**src/rtl/adc_pkg.sv**
```systemverilog
// ----------------------------------------------------------------------------
// adc_pkg
// Shared definitions for the modular-ADC arbiter:
//   - adc_state_e        : arbiter FSM states
//   - ADC_CH_W/ADC_DATA_W: channel and sample widths of the ADC Avalon-ST links
//   - ADC_CH_TSD         : channel number of the temperature-sense diode
//   - adc_offset_correct : saturating raw-code offset removal
// ----------------------------------------------------------------------------
package adc_pkg;

    localparam int ADC_CH_W   = 5;
    localparam int ADC_DATA_W = 12;

    localparam logic [ADC_CH_W-1:0] ADC_CH_TSD = 5'd17;

    typedef enum logic [1:0] {
        ST_IDLE     = 2'd0,
        ST_ISSUE    = 2'd1,
        ST_WAIT_RSP = 2'd2,
        ST_DONE     = 2'd3
    } adc_state_e;

    // Subtracts the offset from a raw sample, clamping at zero. With en low
    // the raw sample passes through untouched.
    function automatic logic [ADC_DATA_W-1:0] adc_offset_correct(
        input logic [ADC_DATA_W-1:0] raw,
        input logic [ADC_DATA_W-1:0] off,
        input logic                  en
    );
        logic [ADC_DATA_W-1:0] res;
        if (!en) begin
            res = raw;
        end else if (raw < off) begin
            res = 12'd0;
        end else begin
            res = raw - off;
        end
        return res;
    endfunction

endpackage

```
**src/rtl/rr_picker.sv**
```systemverilog
// ----------------------------------------------------------------------------
// rr_picker
// Combinational round-robin selector. The search starts at the requester
// after last_idx and wraps, so the last winner has the lowest priority.
// Ports:
//   req      in  NUM_REQ  request vector
//   last_idx in  IDX_W    index of the previously granted requester
//   grant    out NUM_REQ  one-hot winner (zero when no request)
//   idx      out IDX_W    binary index of the winner
//   valid    out 1        at least one request present
// ----------------------------------------------------------------------------
module rr_picker #(
    parameter int NUM_REQ = 4,
    parameter int IDX_W   = 2
) (
    input  logic [NUM_REQ-1:0] req,
    input  logic [IDX_W-1:0]   last_idx,
    output logic [NUM_REQ-1:0] grant,
    output logic [IDX_W-1:0]   idx,
    output logic               valid
);

    logic [NUM_REQ-1:0] grant_s;
    logic [IDX_W-1:0]   idx_s;
    logic               found_s;
    logic [IDX_W-1:0]   pos_s;

    // Rotating priority search beginning just after the last winner.
    always_comb begin
        grant_s = '0;
        idx_s   = '0;
        found_s = 1'b0;
        pos_s   = '0;
        for (int k = 1; k <= NUM_REQ; k++) begin
            pos_s = IDX_W'((int'(last_idx) + k) % NUM_REQ);
            if (!found_s && req[pos_s]) begin
                found_s        = 1'b1;
                grant_s[pos_s] = 1'b1;
                idx_s          = pos_s;
            end else begin
                found_s = found_s;
            end
        end
    end

    assign grant = grant_s;
    assign idx   = idx_s;
    assign valid = found_s;

endmodule

```
**src/rtl/adc_arbiter.sv**
```systemverilog
// ----------------------------------------------------------------------------
// adc_arbiter
// Shares one modular ADC between NUM_REQ requesters. A winner is picked
// round-robin, its channel is sent as a command, the matching response (or a
// timeout) completes the transaction with a one-cycle done pulse.
// All outputs are registered; they are computed from the next state so that
// each output is valid in the same cycle as the state it belongs to.
//
// Optional feature macro: ADC_ARB_OFFSET_EN -- when defined, result_data is
// rsp_data - OFFSET saturated at zero; otherwise rsp_data passes unchanged.
//
// Ports:
//   clock_in     in  1            system clock
//   reset_n      in  1            asynchronous active-low reset
//   req          in  NUM_REQ      level request per requester
//   req_channel  in  5*NUM_REQ    channel per requester ([5i+4:5i])
//   grant        out NUM_REQ      one-hot, high while transaction in flight
//   done         out NUM_REQ      one-cycle completion pulse
//   result_data  out 12           sample, valid with done
//   result_err   out 1            timeout flag, valid with done
//   cmd_valid    out 1            ADC command valid
//   cmd_channel  out 5            ADC command channel
//   cmd_ready    in  1            ADC command ready
//   rsp_valid    in  1            ADC response valid
//   rsp_channel  in  5            ADC response channel
//   rsp_data     in  12           ADC response sample
//   busy         out 1            arbiter not idle
// ----------------------------------------------------------------------------
module adc_arbiter
    import adc_pkg::*;
#(
    parameter int NUM_REQ        = 4,
    parameter int TIMEOUT_CYCLES = 1023,
    parameter int OFFSET         = 3431
) (
    input  logic                           clock_in,
    input  logic                           reset_n,
    input  logic [NUM_REQ-1:0]             req,
    input  logic [ADC_CH_W*NUM_REQ-1:0]    req_channel,
    output logic [NUM_REQ-1:0]             grant,
    output logic [NUM_REQ-1:0]             done,
    output logic [ADC_DATA_W-1:0]          result_data,
    output logic                           result_err,
    output logic                           cmd_valid,
    output logic [ADC_CH_W-1:0]            cmd_channel,
    input  logic                           cmd_ready,
    input  logic                           rsp_valid,
    input  logic [ADC_CH_W-1:0]            rsp_channel,
    input  logic [ADC_DATA_W-1:0]          rsp_data,
    output logic                           busy
);

    localparam int IDX_W = (NUM_REQ > 1) ? $clog2(NUM_REQ) : 1;
    localparam int CNT_W = $clog2(TIMEOUT_CYCLES + 1);
    localparam logic [ADC_DATA_W-1:0] OFFSET_W = ADC_DATA_W'(OFFSET);

`ifdef ADC_ARB_OFFSET_EN
    localparam logic OFFSET_ON = 1'b1;
`else
    localparam logic OFFSET_ON = 1'b0;
`endif

    adc_state_e              state_r;
    adc_state_e              state_nx;

    logic [IDX_W-1:0]        idx_r;
    logic [IDX_W-1:0]        idx_nx;
    logic [ADC_CH_W-1:0]     ch_r;
    logic [ADC_CH_W-1:0]     ch_nx;
    logic [IDX_W-1:0]        last_r;
    logic [CNT_W-1:0]        cnt_r;
    logic [CNT_W-1:0]        cnt_inc_s;

    logic [NUM_REQ-1:0]      pick_grant_s;
    logic [IDX_W-1:0]        pick_idx_s;
    logic                    pick_valid_s;

    logic                    accept_s;
    logic                    rsp_hit_s;
    logic                    timeout_hit_s;

    logic [NUM_REQ-1:0]      grant_r,       grant_nx;
    logic [NUM_REQ-1:0]      done_r,        done_nx;
    logic [ADC_DATA_W-1:0]   result_data_r, result_data_nx;
    logic                    result_err_r,  result_err_nx;
    logic                    cmd_valid_r,   cmd_valid_nx;
    logic [ADC_CH_W-1:0]     cmd_channel_r, cmd_channel_nx;
    logic                    busy_r,        busy_nx;

    rr_picker #(
        .NUM_REQ (NUM_REQ),
        .IDX_W   (IDX_W)
    ) u_rr_picker (
        .req      (req),
        .last_idx (last_r),
        .grant    (pick_grant_s),
        .idx      (pick_idx_s),
        .valid    (pick_valid_s)
    );

    // cmd_valid is high exactly while in ISSUE, so acceptance needs only the state.
    assign accept_s      = (state_r == ST_ISSUE) && cmd_ready;
    assign rsp_hit_s     = (state_r == ST_WAIT_RSP) && rsp_valid && (rsp_channel == ch_r);
    assign cnt_inc_s     = cnt_r + CNT_W'(1);
    assign timeout_hit_s = (state_r == ST_WAIT_RSP) && (cnt_inc_s == CNT_W'(TIMEOUT_CYCLES));

    // FSM state register.
    always_ff @(posedge clock_in or negedge reset_n) begin
        if (!reset_n) begin
            state_r <= ST_IDLE;
        end else begin
            state_r <= state_nx;
        end
    end

    // FSM next-state logic; a matching response outranks a timeout in the same cycle.
    always_comb begin
        state_nx = state_r;
        case (state_r)
            ST_IDLE: begin
                if (pick_valid_s) begin
                    state_nx = ST_ISSUE;
                end else begin
                    state_nx = ST_IDLE;
                end
            end
            ST_ISSUE: begin
                if (accept_s) begin
                    state_nx = ST_WAIT_RSP;
                end else begin
                    state_nx = ST_ISSUE;
                end
            end
            ST_WAIT_RSP: begin
                if (rsp_hit_s || timeout_hit_s) begin
                    state_nx = ST_DONE;
                end else begin
                    state_nx = ST_WAIT_RSP;
                end
            end
            ST_DONE: begin
                state_nx = ST_IDLE;
            end
            default: begin
                state_nx = ST_IDLE;
            end
        endcase
    end

    // Winner index and channel are latched only in IDLE; req is ignored otherwise.
    always_comb begin
        idx_nx = idx_r;
        ch_nx  = ch_r;
        if ((state_r == ST_IDLE) && pick_valid_s) begin
            idx_nx = pick_idx_s;
            ch_nx  = req_channel[pick_idx_s*ADC_CH_W +: ADC_CH_W];
        end else begin
            idx_nx = idx_r;
            ch_nx  = ch_r;
        end
    end

    // Latched transaction context, round-robin pointer and response timer.
    always_ff @(posedge clock_in or negedge reset_n) begin
        if (!reset_n) begin
            idx_r  <= '0;
            ch_r   <= '0;
            last_r <= IDX_W'(NUM_REQ - 1);
            cnt_r  <= '0;
        end else begin
            idx_r <= idx_nx;
            ch_r  <= ch_nx;
            if (state_r == ST_DONE) begin
                last_r <= idx_r;
            end else begin
                last_r <= last_r;
            end
            if (accept_s) begin
                cnt_r <= '0;
            end else if (state_r == ST_WAIT_RSP) begin
                cnt_r <= cnt_inc_s;
            end else begin
                cnt_r <= cnt_r;
            end
        end
    end

    // FSM output logic: next values of the registered outputs.
    always_comb begin
        grant_nx       = '0;
        done_nx        = '0;
        result_data_nx = result_data_r;
        result_err_nx  = 1'b0;
        cmd_valid_nx   = 1'b0;
        cmd_channel_nx = '0;
        busy_nx        = (state_nx != ST_IDLE);

        if (state_nx == ST_IDLE) begin
            grant_nx = '0;
        end else if (state_r == ST_IDLE) begin
            grant_nx = pick_grant_s;
        end else begin
            grant_nx = grant_r;
        end

        if (state_nx == ST_ISSUE) begin
            cmd_valid_nx   = 1'b1;
            cmd_channel_nx = ch_nx;
        end else begin
            cmd_valid_nx   = 1'b0;
            cmd_channel_nx = '0;
        end

        if ((state_r == ST_WAIT_RSP) && (state_nx == ST_DONE)) begin
            done_nx = grant_r;
            if (rsp_hit_s) begin
                result_data_nx = adc_offset_correct(rsp_data, OFFSET_W, OFFSET_ON);
                result_err_nx  = 1'b0;
            end else begin
                result_data_nx = '0;
                result_err_nx  = 1'b1;
            end
        end else begin
            done_nx        = '0;
            result_data_nx = result_data_r;
            result_err_nx  = 1'b0;
        end
    end

    // Output registers.
    always_ff @(posedge clock_in or negedge reset_n) begin
        if (!reset_n) begin
            grant_r       <= '0;
            done_r        <= '0;
            result_data_r <= '0;
            result_err_r  <= 1'b0;
            cmd_valid_r   <= 1'b0;
            cmd_channel_r <= '0;
            busy_r        <= 1'b0;
        end else begin
            grant_r       <= grant_nx;
            done_r        <= done_nx;
            result_data_r <= result_data_nx;
            result_err_r  <= result_err_nx;
            cmd_valid_r   <= cmd_valid_nx;
            cmd_channel_r <= cmd_channel_nx;
            busy_r        <= busy_nx;
        end
    end

    assign grant       = grant_r;
    assign done        = done_r;
    assign result_data = result_data_r;
    assign result_err  = result_err_r;
    assign cmd_valid   = cmd_valid_r;
    assign cmd_channel = cmd_channel_r;
    assign busy        = busy_r;

endmodule

```
**config.mk**
```make
export PLATFORM = ihp-sg13g2
export DESIGN_NAME = adc_arbiter
export DESIGN_NICKNAME = d
export VERILOG_FILES = /design/src/rtl/adc_pkg.sv /design/src/rtl/rr_picker.sv /design/src/rtl/adc_arbiter.sv
export SDC_FILE = /design/constraint.sdc
export NUM_CORES = 1
export LEC_CHECK = 0
export ABC_AREA = 1
export BUFFER_PORTS_ARGS = -buffer_cell sg13g2_buf_2
export CORE_UTILIZATION = 50
export DETAILED_ROUTE_END_ITERATION = 8
export GPL_ROUTABILITY_DRIVEN = 0
export GPL_TIMING_DRIVEN = 0
export PLACE_DENSITY = 0.8
export SETUP_SLACK_MARGIN = 0.1
export SLEW_MARGIN = 10
export SYNTH_ARGS = -nofsm -noshare
export SYNTH_HDL_FRONTEND = slang
export SYNTH_SLANG_ARGS = --single-unit
```
**constraint.sdc**
```tcl
create_clock -name clock_in -period 2.2 [get_ports clock_in]
set_input_delay 0.11 -clock clock_in [delete_from_list [all_inputs] [get_ports clock_in]]
set_output_delay 0.11 -clock clock_in [all_outputs]
set_load 0.02 [all_outputs]
```
# After elaboration in Yosys (flattened, before gate mapping)

Cells that the tools add are included.

Register bits: 49
Bits in latches: 0
RAM bits: 0
Bits in read-only memories: 0
Input port bits: 45
Memories kept: 0

$add $sub $neg: 5
$mul: 1
Divide/modulo/power cells: 0
$lt $le $gt $ge: 8
Equal/unequal tests: 7
Shifts and indexed selects: 1
Mux-type cells: 43
Bitwise operators: 3
Reduce and logical (&&, ||, !) cells: 22

Operators by type and width:

| operator                                                           | number |
|---|---|
| 2-to-1 mux 4 bit                                                   | 7 |
| 2-to-1 mux 10 bit                                                  | 2 |
| variable part select 20 x 6 -> 5 bit                               | 1 |
| 2-to-1 mux 1 bit                                                   | 17 |
| logical AND 1 bit                                                  | 13 |
| less-than comparator 2 x 3 -> 1 bit (second input constant)        | 4 |
| 2-to-1 mux 12 bit                                                  | 1 |
| OR 4 bit                                                           | 3 |
| adder 10 x 1 -> 10 bit (second input constant)                     | 1 |
| == test 10 bit (second input constant)                             | 1 |
| 2-to-1 mux 2 bit                                                   | 5 |
| 2-to-1 mux 5 bit                                                   | 2 |
| binary-select mux 1 bit (select 2 bit)                             | 4 |
| demux 1 bit (select 2 bit)                                         | 4 |
| greater-or-equal comparator 2 x 1 -> 1 bit (second input constant) | 4 |
| case mux 2 bit (4 select lines)                                    | 1 |
| == test 2 bit (second input constant)                              | 3 |
| nonzero test 2 bit                                                 | 3 |
| == test 5 bit                                                      | 1 |
| multiplier 2 x 3 -> 5 bit (second input constant)                  | 1 |
| adder 2 x 1 -> 2 bit (second input constant)                       | 2 |
| adder 2 bit (second input constant)                                | 2 |
| == test 2 x 1 -> 1 bit (second input constant)                     | 2 |
| logical NOT 2 bit                                                  | 2 |
| other kinds (2)                                                    | 4 |

# Longest topological paths before layout

Gate-level depths: netlist of the first run.

Depth in word-level cells: 18
Depth in mapped cells: 16

# Cells and area by module

From an unflattened synthesis of the first run, not the netlist that was laid out.

Cell total of the unflattened synthesis: 323
Area total of the unflattened synthesis: 4811.7 sq um

Modules (own cells, without submodules):

| module      | times used | cells an instance | area each (sq um) |
|---|---|---|---|
| adc_arbiter | 1          | 240               | 4058.8 |
| rr_picker   | 1          | 83                | 752.9 |

# Worst setup path after synthesis of the first run

No wires, ideal clock.

Path kind: register -> register
From: register last_r[0]
To: register cmd_channel_r[1] (netlist: cmd_channel[1])
Setup time: 130 ps
Arrival: 1182 ps
Required time: 2070 ps
Setup slack: 888 ps
Cell stages (with the launch flop): 15
Clock period less this slack: 1312 ps
Cells stage by stage: dfrbpq_1 buf_16 buf_16 nor3_1 nor2_1 nand2_2 nor2_2 nor2b_1 nand2_2 nand2_2 buf_8 nand2b_1 nand3_1 nor2b_1 nor3_1

Word-level cells in the longest chain between the ends: 17
Elaborated cells between the ends (all ways): 34
Those cells by class: 4 x add/sub; 1 x mul; 1 x eq/ne; 1 x shift; 20 x mux; 7 x reduce/logical

Ends and longest elaborated chain:

| what                                                                                    | line                                   | source |
|---|---|---|
| start: declaration                                                                      | adc_arbiter.sv:70                      | `logic [IDX_W-1:0] last_r;` |
| start signal: assignment                                                                | adc_arbiter.sv:168                     | `last_r <= IDX_W'(NUM_REQ - 1);` |
| start signal: assignment                                                                | adc_arbiter.sv:174                     | `last_r <= idx_r;` |
| start signal: assignment                                                                | adc_arbiter.sv:176                     | `last_r <= last_r;` |
| adder 2 x 1 -> 2 bit                                                                    | rr_picker.sv:35                        | `pos_s = IDX_W'((int'(last_idx) + k) % NUM_REQ);` |
| binary-select mux 1 bit (select 2 bit)                                                  | rr_picker.sv:36                        | `if (!found_s && req[pos_s]) begin` |
| 2-to-1 mux 1 bit (implied by the code)                                                  | rr_picker.sv:36                        |  |
| 2-to-1 mux 1 bit                                                                        | rr_picker.sv:36                        |  |
| logical NOT 1 bit                                                                       | rr_picker.sv:36                        |  |
| logical AND 1 bit                                                                       | rr_picker.sv:36                        |  |
| 2-to-1 mux 1 bit                                                                        | rr_picker.sv:36                        |  |
| logical NOT 1 bit                                                                       | rr_picker.sv:36                        |  |
| [2 not listed]                                                                          | -                                      |  |
| logical NOT 1 bit                                                                       | rr_picker.sv:36                        |  |
| logical AND 1 bit                                                                       | rr_picker.sv:36                        |  |
| 2-to-1 mux 2 bit or 2-to-1 mux 1 bit (tied branches)                                    | rr_picker.sv:36                        |  |
| multiplier 2 x 3 -> 5 bit or 2-to-1 mux 1 bit (tied branches)                           | adc_arbiter.sv:156, adc_arbiter.sv:121 |  |
| variable part select 20 x 6 -> 5 bit or case mux 2 bit (4 select lines) (tied branches) | adc_arbiter.sv:156, adc_arbiter.sv:119 |  |
| 2-to-1 mux 5 bit or == test 2 x 1 -> 1 bit (tied branches)                              | adc_arbiter.sv:154, adc_arbiter.sv:206 |  |
| 2-to-1 mux 5 bit *                                                                      | adc_arbiter.sv:206                     | `if (state_nx == ST_ISSUE) begin` |
| via cmd_channel_nx[1]                                                                   | adc_arbiter.sv:87                      | `logic [ADC_CH_W-1:0] cmd_channel_r, cmd_channel_nx;` |
| end signal: assignment                                                                  | adc_arbiter.sv:246                     | `cmd_channel_r <= cmd_channel_nx;` |
| end: declaration                                                                        | adc_arbiter.sv:87                      |  |

Mark *: on every way through the listed nets, which the timed path passes. The rest lies on a longest branch. The select of a mux whose other input is x is not followed.
A chain may end at the register's enable or synchronous reset.

# Worst setup path after layout of the first run

From: register last_r[1]
To: register cmd_channel_r[3] (netlist: cmd_channel[3])

Word-level cells in the longest chain between the ends: 17
Elaborated cells between the ends (all ways): 34
Those cells by class: 4 x add/sub; 1 x mul; 1 x eq/ne; 1 x shift; 20 x mux; 7 x reduce/logical

Ends and longest elaborated chain:

| what                                   | line               | source |
|---|---|---|
| adder 2 x 1 -> 2 bit                   | rr_picker.sv:35    |  |
| binary-select mux 1 bit (select 2 bit) | rr_picker.sv:36    |  |
| 2-to-1 mux 1 bit (implied by the code) | rr_picker.sv:36    |  |
| 2-to-1 mux 1 bit                       | rr_picker.sv:36    |  |
| logical NOT 1 bit                      | rr_picker.sv:36    |  |
| logical AND 1 bit                      | rr_picker.sv:36    |  |
| 2-to-1 mux 1 bit                       | rr_picker.sv:36    |  |
| logical NOT 1 bit                      | rr_picker.sv:36    |  |
| [3 not listed]                         | -                  |  |
| logical AND 1 bit                      | rr_picker.sv:36    |  |
| 2-to-1 mux 2 bit                       | rr_picker.sv:36    |  |
| multiplier 2 x 3 -> 5 bit              | adc_arbiter.sv:156 | `ch_nx = req_channel[pick_idx_s*ADC_CH_W +: ADC_CH_W];` |
| variable part select 20 x 6 -> 5 bit   | adc_arbiter.sv:156 |  |
| 2-to-1 mux 5 bit *                     | adc_arbiter.sv:154 | `if ((state_r == ST_IDLE) && pick_valid_s) begin` |
| via ch_nx[3]                           | adc_arbiter.sv:69  | `logic [ADC_CH_W-1:0] ch_nx;` |
| 2-to-1 mux 5 bit *                     | adc_arbiter.sv:206 |  |
| via cmd_channel_nx[3]                  | adc_arbiter.sv:87  |  |

Marked as above.

==> impl_metrics.toml, run 1 <==
[sta]
hold_ws_ps = 48.9
fin_ws_ps = 358
fmax_mhz = 543
rsz0062_at_grt = "no"
fanout_violations = 0
setup_viol = 0
fin_skew_ps = 3.71
tns_ps = 0
finalCritPeriodShare = 0.837
finalCriticalPeriod_ps = 1840
maxSlewHeadroom = 0.886
hold_viol = 0
report.final.slew_viol_count = 0
worst-slew-pin-transition_ps = 286

[detailed_routing]
via_per_inst = 5.53
wl_per_cell_microns = 21.4
drtIter0Drc = 133
num_vias = 2387
drc_errors = 0
antenna_left = 0
first_pass_iters = 4
routed_wl_mm = 9.23

[setup_path]
cp-start-kind = "flop"
end_kind = "flop"
critPathRequiredTime_ps = 2300
path_max_fanout = 8
critical_path_class = "flop to flop"
critPathArrivalTime_ps = 1950

[layout]
antennaDiodeCount = 0
finalCoreUtilization = 0.624
drive_gt1_frac = 0.259
syn_to_final_growth_pct = 19.3
nFillCells = 529
finish.net_count = 472

[synthesis]
synth_top_area_frac = 0.496
synth_cells = 329
synth.cell_area_sq_um = 4840
yosys_warnings = 1
ys_seq_area_frac = 0.496
synthDistinctLibCells = 31
synth.area.top_cells = "dfrbpq_1, nand2_1, nand3_1, nor2_1, inv_1"
synth.avg_cell_area_sq_um = 14.7
synth.net_count = 374
synth_area_leader_cell = "dfrbpq_1"
synth-seq-cells = 49

[placement]
io_buffers = 72
place_ws_ps = 349
detailed_place_hpwl_mm = 7.47

[power_and_ir_drop]
max-vdd-ir-drop_mv = 5.01
p_per_area_nw_per_um2 = 596
total_power_w = 0.00344
p_leak_nw = 243

[global_route]
antenna_found_initial = 0
grt_pass1_vias = 2460
grtUsageTotal = 0.0737
grt_max_degree = 9
grt_first_pass_wirelength_mm = 14.8
globalRoute.totalOverflow = 0

[cts]
clk_pin_slew_worst_paths_ps = 50
numCtsBuffers = 9
clk_latency_ps = 220
cts_setup_buffers = 0
cts_htree_levels = 3
cts_root_buf = "buf_4"
cts_tree = "built"
cts_max_path_buffers = 2
hold_buffers = 0
cts_num_sinks = 49

[outcome]
outcome = "finished, final reports clean"

[floorplanning]
nWellTaps = 0
dieArea_sq_um = 17800
initial_utilization = 0.523
row_count = 25
coreArea_sq_um = 9250
die_x_microns = 133
io-pin-count = 73
fp.dieH_microns = 133

[job]
maxCapViolCount = 0

[worst_hold_path]
hp-class = "input pin to flop"
==> power breakdown <==
group	total [W]	switching [W]	internal, W
combinational	0.00138	0.000800	0.000576
sequential	0.00172	0.000102	0.00162
clock	0.000345	0.000184	0.000160
==> through the flow <==
| step | instance area (sq um) | std cells |
|---|---|---|
| floorplan | 4840 | 329 |
| global placement | 5500 | 401 |
| detailed placement | 5600 | 416 |
| CTS | 5770 | 432 |
| global route | 5780 | 432 |
| finish | 5780 | 432 |
==> worst max-delay path, stage by stage (launching register included) <==
cell	delay (ps)
dfrbpq_1	190
buf_8	70
buf_1	160
nand2_1	140
nor2b_1	130
nor2_1	90
nand2_2	70
nor2_2	70
nor2b_1	80
nand2_2	80
nand2_2	70
buf_8	90
buf_1	150
nand2b_1	90
nand3_1	50
nand3_1	100
inv_1	50
nor2_1	30
==> final cells by class <==
class                           instances  area, sq um  share of cell area
Multi-Input combinational cell        220         1960               0.339
Clock inverter                          7         38.1             0.00660
Clock buffer                            9          131              0.0226
Inverter                               53          310              0.0537
Timing Repair Buffer                   87          764               0.132
Sequential cell                        49         2400               0.416
Buffer                                  7          174              0.0302
==> layout by cell type (no fill, tap or decap), types with 2 or more instances in the layout <==
| cell | instances |
|---|---|
| a21o_1 | 3 |
| a21oi_1 | 3 |
| a22oi_1 | 4 |
| buf_1 | 15 |
| buf_16 | 2 |
| buf_2 | 73 |
| buf_4 | 11 |
| buf_8 | 2 |
| dfrbpq_1 | 49 |
| inv_1 | 56 |
| inv_2 | 2 |
| nand2_1 | 43 |
| nand2_2 | 8 |
| nand2b_1 | 21 |
| nand3_1 | 30 |
| nand3b_1 | 4 |
| nand4_1 | 3 |
| nor2_1 | 37 |
| nor2_2 | 9 |
| nor2b_1 | 11 |
| nor3_1 | 7 |
| nor4_1 | 2 |
| o21ai_1 | 28 |
==> routing by layer <==
layer   GRT usage  up-vias  wire length (microns)
Metal1          -     1282                      -
Metal3      0.111       37                   3820
Metal2      0.194     1068                   5210
Metal5          0        -                      0
Metal4          0        0                    201
==> worst paths after layout <==
path | start | end | slack, ps | cells past startpoint
max in group asynchronous | reset_n | cmd_valid | 1440 | 4
worst max register to register | last_r[1] | cmd_channel[3] | 360 | 17
worst max-delay path | last_r[1] | cmd_channel[3] | 360 | 17
worst min-delay path | rsp_data[8] | result_data[8] | 50 | 3
min in group asynchronous | reset_n | result_data[2] | 400 | 3
worst min register to register | idx_r[0] | last_r[0] | 280 | 1
==> flip-flops by register name, summed over array words and instances, names as in the netlist <==
register	flops
result_err	1
idx_r	2
ch_r	5
cmd_valid	1
busy	1
done	4
cnt_r	10
last_r	2
result_data	12
cmd_channel	5
grant	4
state_r	2
==> cell usage after synthesis <==
master    count
dfrbpq_1     49
nand2b_1     21
a22oi_1       4
inv_4         1
nor2b_1      11
or2_1         1
nand3_1      30
buf_4         2
a21o_1        3
nand4_1       3
buf_1         1
nand2_2       8
o21ai_1      28
nor2_1       37
xnor2_1       1
a221oi_1      1
nor3_2        1
buf_8         2
nor2_2        9
nor3_1        7
buf_16        2
a21oi_2       1
nand2b_2      1
inv_8         1
nor4_1        2
inv_1        49
nand2_1      43
nand3b_1      4
xor2_1        1
inv_2         2
a21oi_1       3
==> repair_timing <==
| item | CTS | global route |
|---|---|---|
| setup endpoints to repair | 0 | 1 |
| gates resized for setup | 0 | 1 |
| hold endpoints to repair | 0 | 0 |
==> cells by family after synthesis <==
family          after synthesis  synth area share
simple gates                178             0.317
xor+xnor                      2           0.00599
compound gates               40            0.0809
flops                        49             0.496
buf+inv                      60             0.100
Note: power is estimated with default switching activity, not from simulation.
==> run 2: changes to the inputs <==
==> constraint.sdc (replaced) <==
create_clock -name clock_in -period 1.9 [get_ports clock_in]
set_input_delay 0.095 -clock clock_in [delete_from_list [all_inputs] [get_ports clock_in]]
set_output_delay 0.095 -clock clock_in [all_outputs]
set_load 0.02 [all_outputs]
==> run 2 against run 1 <==
Clock skew rose by 1.1 ps. Core utilization is 1.2 points higher. Register-to-register slack worse by 110 ps. Critical path type unchanged. Hold slack got worse by 15 ps. Highest routed layer unchanged.
==> impl_metrics.toml, run 2 (synthesis gave the netlist of run 1 again) <==
[global_route]
antenna_found_initial = 0
grt_pass1_vias = 2464
globalRoute.totalOverflow = 0
grt_first_pass_wirelength_mm = 14.8
grt_max_degree = 9
grtUsageTotal = 0.0737

[layout]
antennaDiodeCount = 0
final_cell_mix = "buf_2, inv_1, dfrbpq_1, nand2_1, nor2_1"
final_common_cell = "buf_2"
syn_to_final_growth_pct = 21.6
largest_reg_flops = 12
finish.net_count = 484
drive_gt1_frac = 0.270

[floorplanning]
nWellTaps = 0
io-pin-count = 73
dieArea_sq_um = 17800
initial_utilization = 0.523
coreArea_sq_um = 9250
row_count = 25
die_x_microns = 133
fp.dieH_microns = 133

[setup_path]
path_max_fanout = 8
critical_path_class = "flop to flop"
critPathRequiredTime_ps = 2010
critPathArrivalTime_ps = 1770
cp-start-kind = "flop"
end_kind = "flop"

[sta]
maxSlewHeadroom = 0.887
fin_ws_ps = 244
setup_viol = 0
finalCritPeriodShare = 0.872
finalCriticalPeriod_ps = 1660
rsz0062_at_grt = "yes"
report.final.slew_viol_count = 0
fin_skew_ps = 4.81
fmax_mhz = 604
hold_viol = 0
fanout_violations = 0
worst-slew-pin-transition_ps = 283
tns_ps = 0

[cts]
cts_root_buf = "buf_4"
cts_htree_levels = 3
clk_latency_ps = 220
clk_pin_slew_worst_paths_ps = 50
cts_max_path_buffers = 2
hold_buffers = 0
cts_num_sinks = 49
cts_tree = "built"
numCtsBuffers = 9

[power_and_ir_drop]
total_power_w = 0.00407
p_per_area_nw_per_um2 = 691
max-vdd-ir-drop_mv = 5.86
p_leak_nw = 238

[placement]
place_ws_ps = 49.2
detailed_place_hpwl_mm = 7.47
io_buffers = 72

[detailed_routing]
via_per_inst = 5.50
drc_errors = 0
metal2_length_mm = 5.35
wl_per_cell_microns = 21.4
first_pass_iters = 4
drtIter0Drc = 138
antenna_left = 0
dr_wl_metal3_mm = 3.86
metal4_length_microns = 301
routed_wl_mm = 9.51
num_vias = 2440
top_layer = "Metal4"

[outcome]
outcome = "finished, final reports clean"

[worst_hold_path]
hp-class = "input pin to flop"

[job]
maxCapViolCount = 0
[run 2: cell types whose count changed in the layout (fill, tap and decap cells not counted), sizes merged]
cell / previous run / this run
buf: 103 / 115
[run 2: critical path, stage by stage, from the launching register on]
cell and delay (ps):
dfrbpq_1 220, buf_16 100, buf_16 70, buf_2 120, nor2_2 70, nor3_2 110, nor2_2 80, nand2_1 70
nand3_1 140, nand2_2 80, buf_8 80, buf_2 110, nand2b_1 70, nand3_1 50, nand3_1 100, inv_1 50
nor2_1 30
[run 2: metrics by stage]
step	utilization	hold slack, ps	std cells	area (sq um)
after detailed placement	0.606	264	416	5600
after global routing	0.636	13.1	444	5890
after CTS	0.625	22.8	432	5780
final	0.636	33.8	444	5890
after global placement	0.594	261	401	5500
after floorplan	-	192	329	4840
[run 2: worst paths after layout]
kind,start,endpoint,slack [ps],cells after the start
max in group asynchronous,reset_n,cmd_valid,1170,4
min in group asynchronous,reset_n,result_data[6],370,3
hold reg to reg,idx_r[0],last_r[0],280,1
setup / recovery,last_r[0],cmd_channel[3],240,16
setup reg to reg,last_r[0],cmd_channel[3],240,16
hold / removal,rsp_data[7],result_data[7],30,3
[run 2: area by class of cell]
class	instances	area (sq um)
inverters	53	310
clock buffers	9	131
clock inverters	7	38.1
multi-input cells	220	1980
plain buffers	7	174
fillers	520	3370
flip-flops and latches	49	2400
repair buffers	99	858
[run 2: report_power, final]
part | switching (W) | internal (W)
clock network | 0.000217 | 0.000186
registers | 0.000118 | 0.00187
logic | 0.000958 | 0.000715
[run 2: repair_timing]
| item | in CTS | in global routing |
|---|---|---|
| pin swaps | 0 | 5 |
| setup buffers | 0 | 12 |
| endpoints found under the hold margin | 0 | 0 |
| gates resized for setup | 3 | 6 |
| setup endpoints to repair | 6 | 22 |
[run 2: metal layers]
layer / track usage / vias to the layer above
Metal1: - / 1309
Metal2: 0.194 / 1082
Metal3: 0.111 / 49
Metal4: 0 / 0
Metal5: 0 / -
==> run 3: changes to the inputs <==
--- a/config.mk
+++ b/config.mk
@@ -8,10 +8,11 @@
 export ABC_AREA = 1
 export BUFFER_PORTS_ARGS = -buffer_cell sg13g2_buf_2
 export CORE_UTILIZATION = 50
+export CTS_CLUSTER_SIZE = 4
 export DETAILED_ROUTE_END_ITERATION = 8
 export GPL_ROUTABILITY_DRIVEN = 0
 export GPL_TIMING_DRIVEN = 0
-export PLACE_DENSITY = 0.8
+export PLACE_DENSITY = 0.77
 export SETUP_SLACK_MARGIN = 0.1
 export SLEW_MARGIN = 10
 export SYNTH_ARGS = -nofsm -noshare
==> run 3 against run 2 <==
Critical endpoint is now result_data[6]. First-iteration DRC count up 14%. Global-route usage is essentially flat. Worst setup slack worse by 46 ps. Cell area fell by 0.62%. Die area is the same. Flip-flop and latch count unchanged. Core utilization shrank 0.39 points. Largest cell class unchanged. Combinational power is 2% lower. Total power decreased by 0.98%. Clock skew up 4.0 ps. Clock-buffer cell count is the same.
==> impl_metrics.toml, run 3 (synthesis gave the netlist of run 1 again) <==
[sta]
finalCriticalPeriod_ps = 1700
fmax_mhz = 587
rsz0062_at_grt = "yes"
fin_skew_ps = 8.83
report.final.slew_viol_count = 0
maxSlewHeadroom = 0.882
finalCritPeriodShare = 0.896
setup_viol = 0
worst-slew-pin-transition_ps = 295
fanout_violations = 0
hold_viol = 0
tns_ps = 0

[floorplanning]
row_count = 25
die_x_microns = 133
dieArea_sq_um = 17800
fp.dieH_microns = 133
initial_utilization = 0.523
nWellTaps = 0
coreArea_sq_um = 9250
io-pin-count = 73

[cts]
cts_max_path_buffers = 2
clk_latency_ps = 230
cts_num_sinks = 49
clk_pin_slew_worst_paths_ps = 50
cts_root_buf = "buf_4"
cts_tree = "built"
numCtsBuffers = 9
cts_htree_levels = 3

[global_route]
globalRoute.totalOverflow = 0
grt_max_degree = 9
antenna_found_initial = 0
grt_first_pass_wirelength_mm = 14.6
grt_pass1_vias = 2375
grtUsageTotal = 0.0734

[layout]
syn_to_final_growth_pct = 20.8
final_common_cell = "buf_2"
final_cell_mix = "buf_2, inv_1, dfrbpq_1, nand2_1, nor2_1"
drive_gt1_frac = 0.266
antennaDiodeCount = 0
nFillCells = 520
finish.net_count = 480
largest_reg_flops = 12
layoutNonFillerInstCount = 440
finalCoreUtilization = 0.632

[power_and_ir_drop]
p_leak_nw = 239
max-vdd-ir-drop_mv = 18.8
total_power_w = 0.00403
p_per_area_nw_per_um2 = 688

[worst_hold_path]
worstHoldStart = "rsp_data[7]"
worstHoldEndpoint = "result_data[7]"
min_path_cells = 3
hp-class = "input pin to flop"

[detailed_routing]
wl_per_cell_microns = 21.7
drc_errors = 0
antenna_left = 0
drtIter0Drc = 158
num_vias = 2419
via_per_inst = 5.50
routed_wl_mm = 9.55
first_pass_iters = 4

[setup_path]
rrSetupSlack_ps = 200
critPathArrivalTime_ps = 1790
critPathRequiredTime_ps = 1990
crit-reg2reg-capture = "result_data[6]"
r2r-start = "cnt_r[0]"
critical_path_class = "flop to flop"
end_kind = "flop"
reg2reg_depth = 14
path_max_fanout = 8
cp-start-kind = "flop"

[placement]
detailed_place_hpwl_mm = 7.54
place_inst = 416
io_buffers = 72

[outcome]
outcome = "finished, final reports clean"

[job]
maxCapViolCount = 0
[run 3: cell type report]
class	instances	area (sq um)	area share
buffer	7	174	0.0298
clock buffer	9	131	0.0223
clock inverter	7	38.1	0.00651
inverter	53	310	0.0530
multi-input combinational	220	1960	0.335
sequential	49	2400	0.410
timing repair buffer	95	840	0.144
[run 3: stage by stage]
step	cell area, sq um	hold WS (ps)	worst slack, ps
2_1_floorplan	4840	192	588
5_1_grt	5850	11.2	77.2
6_report	5850	23.8	197
3_5_place_dp	5600	264	57.0
4_1_cts	5780	10.9	147
3_3_place_gp	5500	260	382
[run 3: critical path, cell delays in order (launching register included)]
cell,delay (ps)
dfrbpq_1,220
nand2_2,60
inv_1,60
nand2_2,70
nor2_2,100
nand2_2,70
nor2_2,90
nand3_1,130
nor2_1,100
nand2_1,90
nand3_1,100
nand2_2,100
buf_4,110
buf_2,120
o21ai_1,140
[run 3: worst max path at each step]
stage	start	to	slack, ps	depth (start not counted)
CTS	last_r[1]	cmd_channel[1]	150	17
finish	cnt_r[0]	result_data[6]	200	14
detailed placement	last_r[0]	cmd_channel[1]	60	16
global placement	last_r[0]	grant[3]	380	13
floorplan	last_r[0]	cmd_channel[1]	590	14
global route	last_r[0]	cmd_channel[2]	80	16
[run 3: per-layer routing]
layer	GRT usage	routed length [microns]	vias to the layer above	part of all wire
Metal5	0	13	-	0.0014
Metal2	0.205	5670	1081	0.59
Metal3	0.101	3630	38	0.38
Metal4	0	232	2	0.024
Metal1	-	-	1298	-
[run 3: where the power goes]
part           switching [W]  internal (W)
sequential          0.000119       0.00187
combinational       0.000934      0.000697
clock               0.000218      0.000185
total                0.00127       0.00276
[run 3: what timing repair did]
action                                 in CTS  in global routing
setup buffers                               1                  6
pin swaps                                   0                  6
endpoints found under the hold margin       0                  1
setup endpoints to repair                   7                 22
gates resized for setup                     2                  4
cloned                                      0                  0
hold buffers                                0                  1
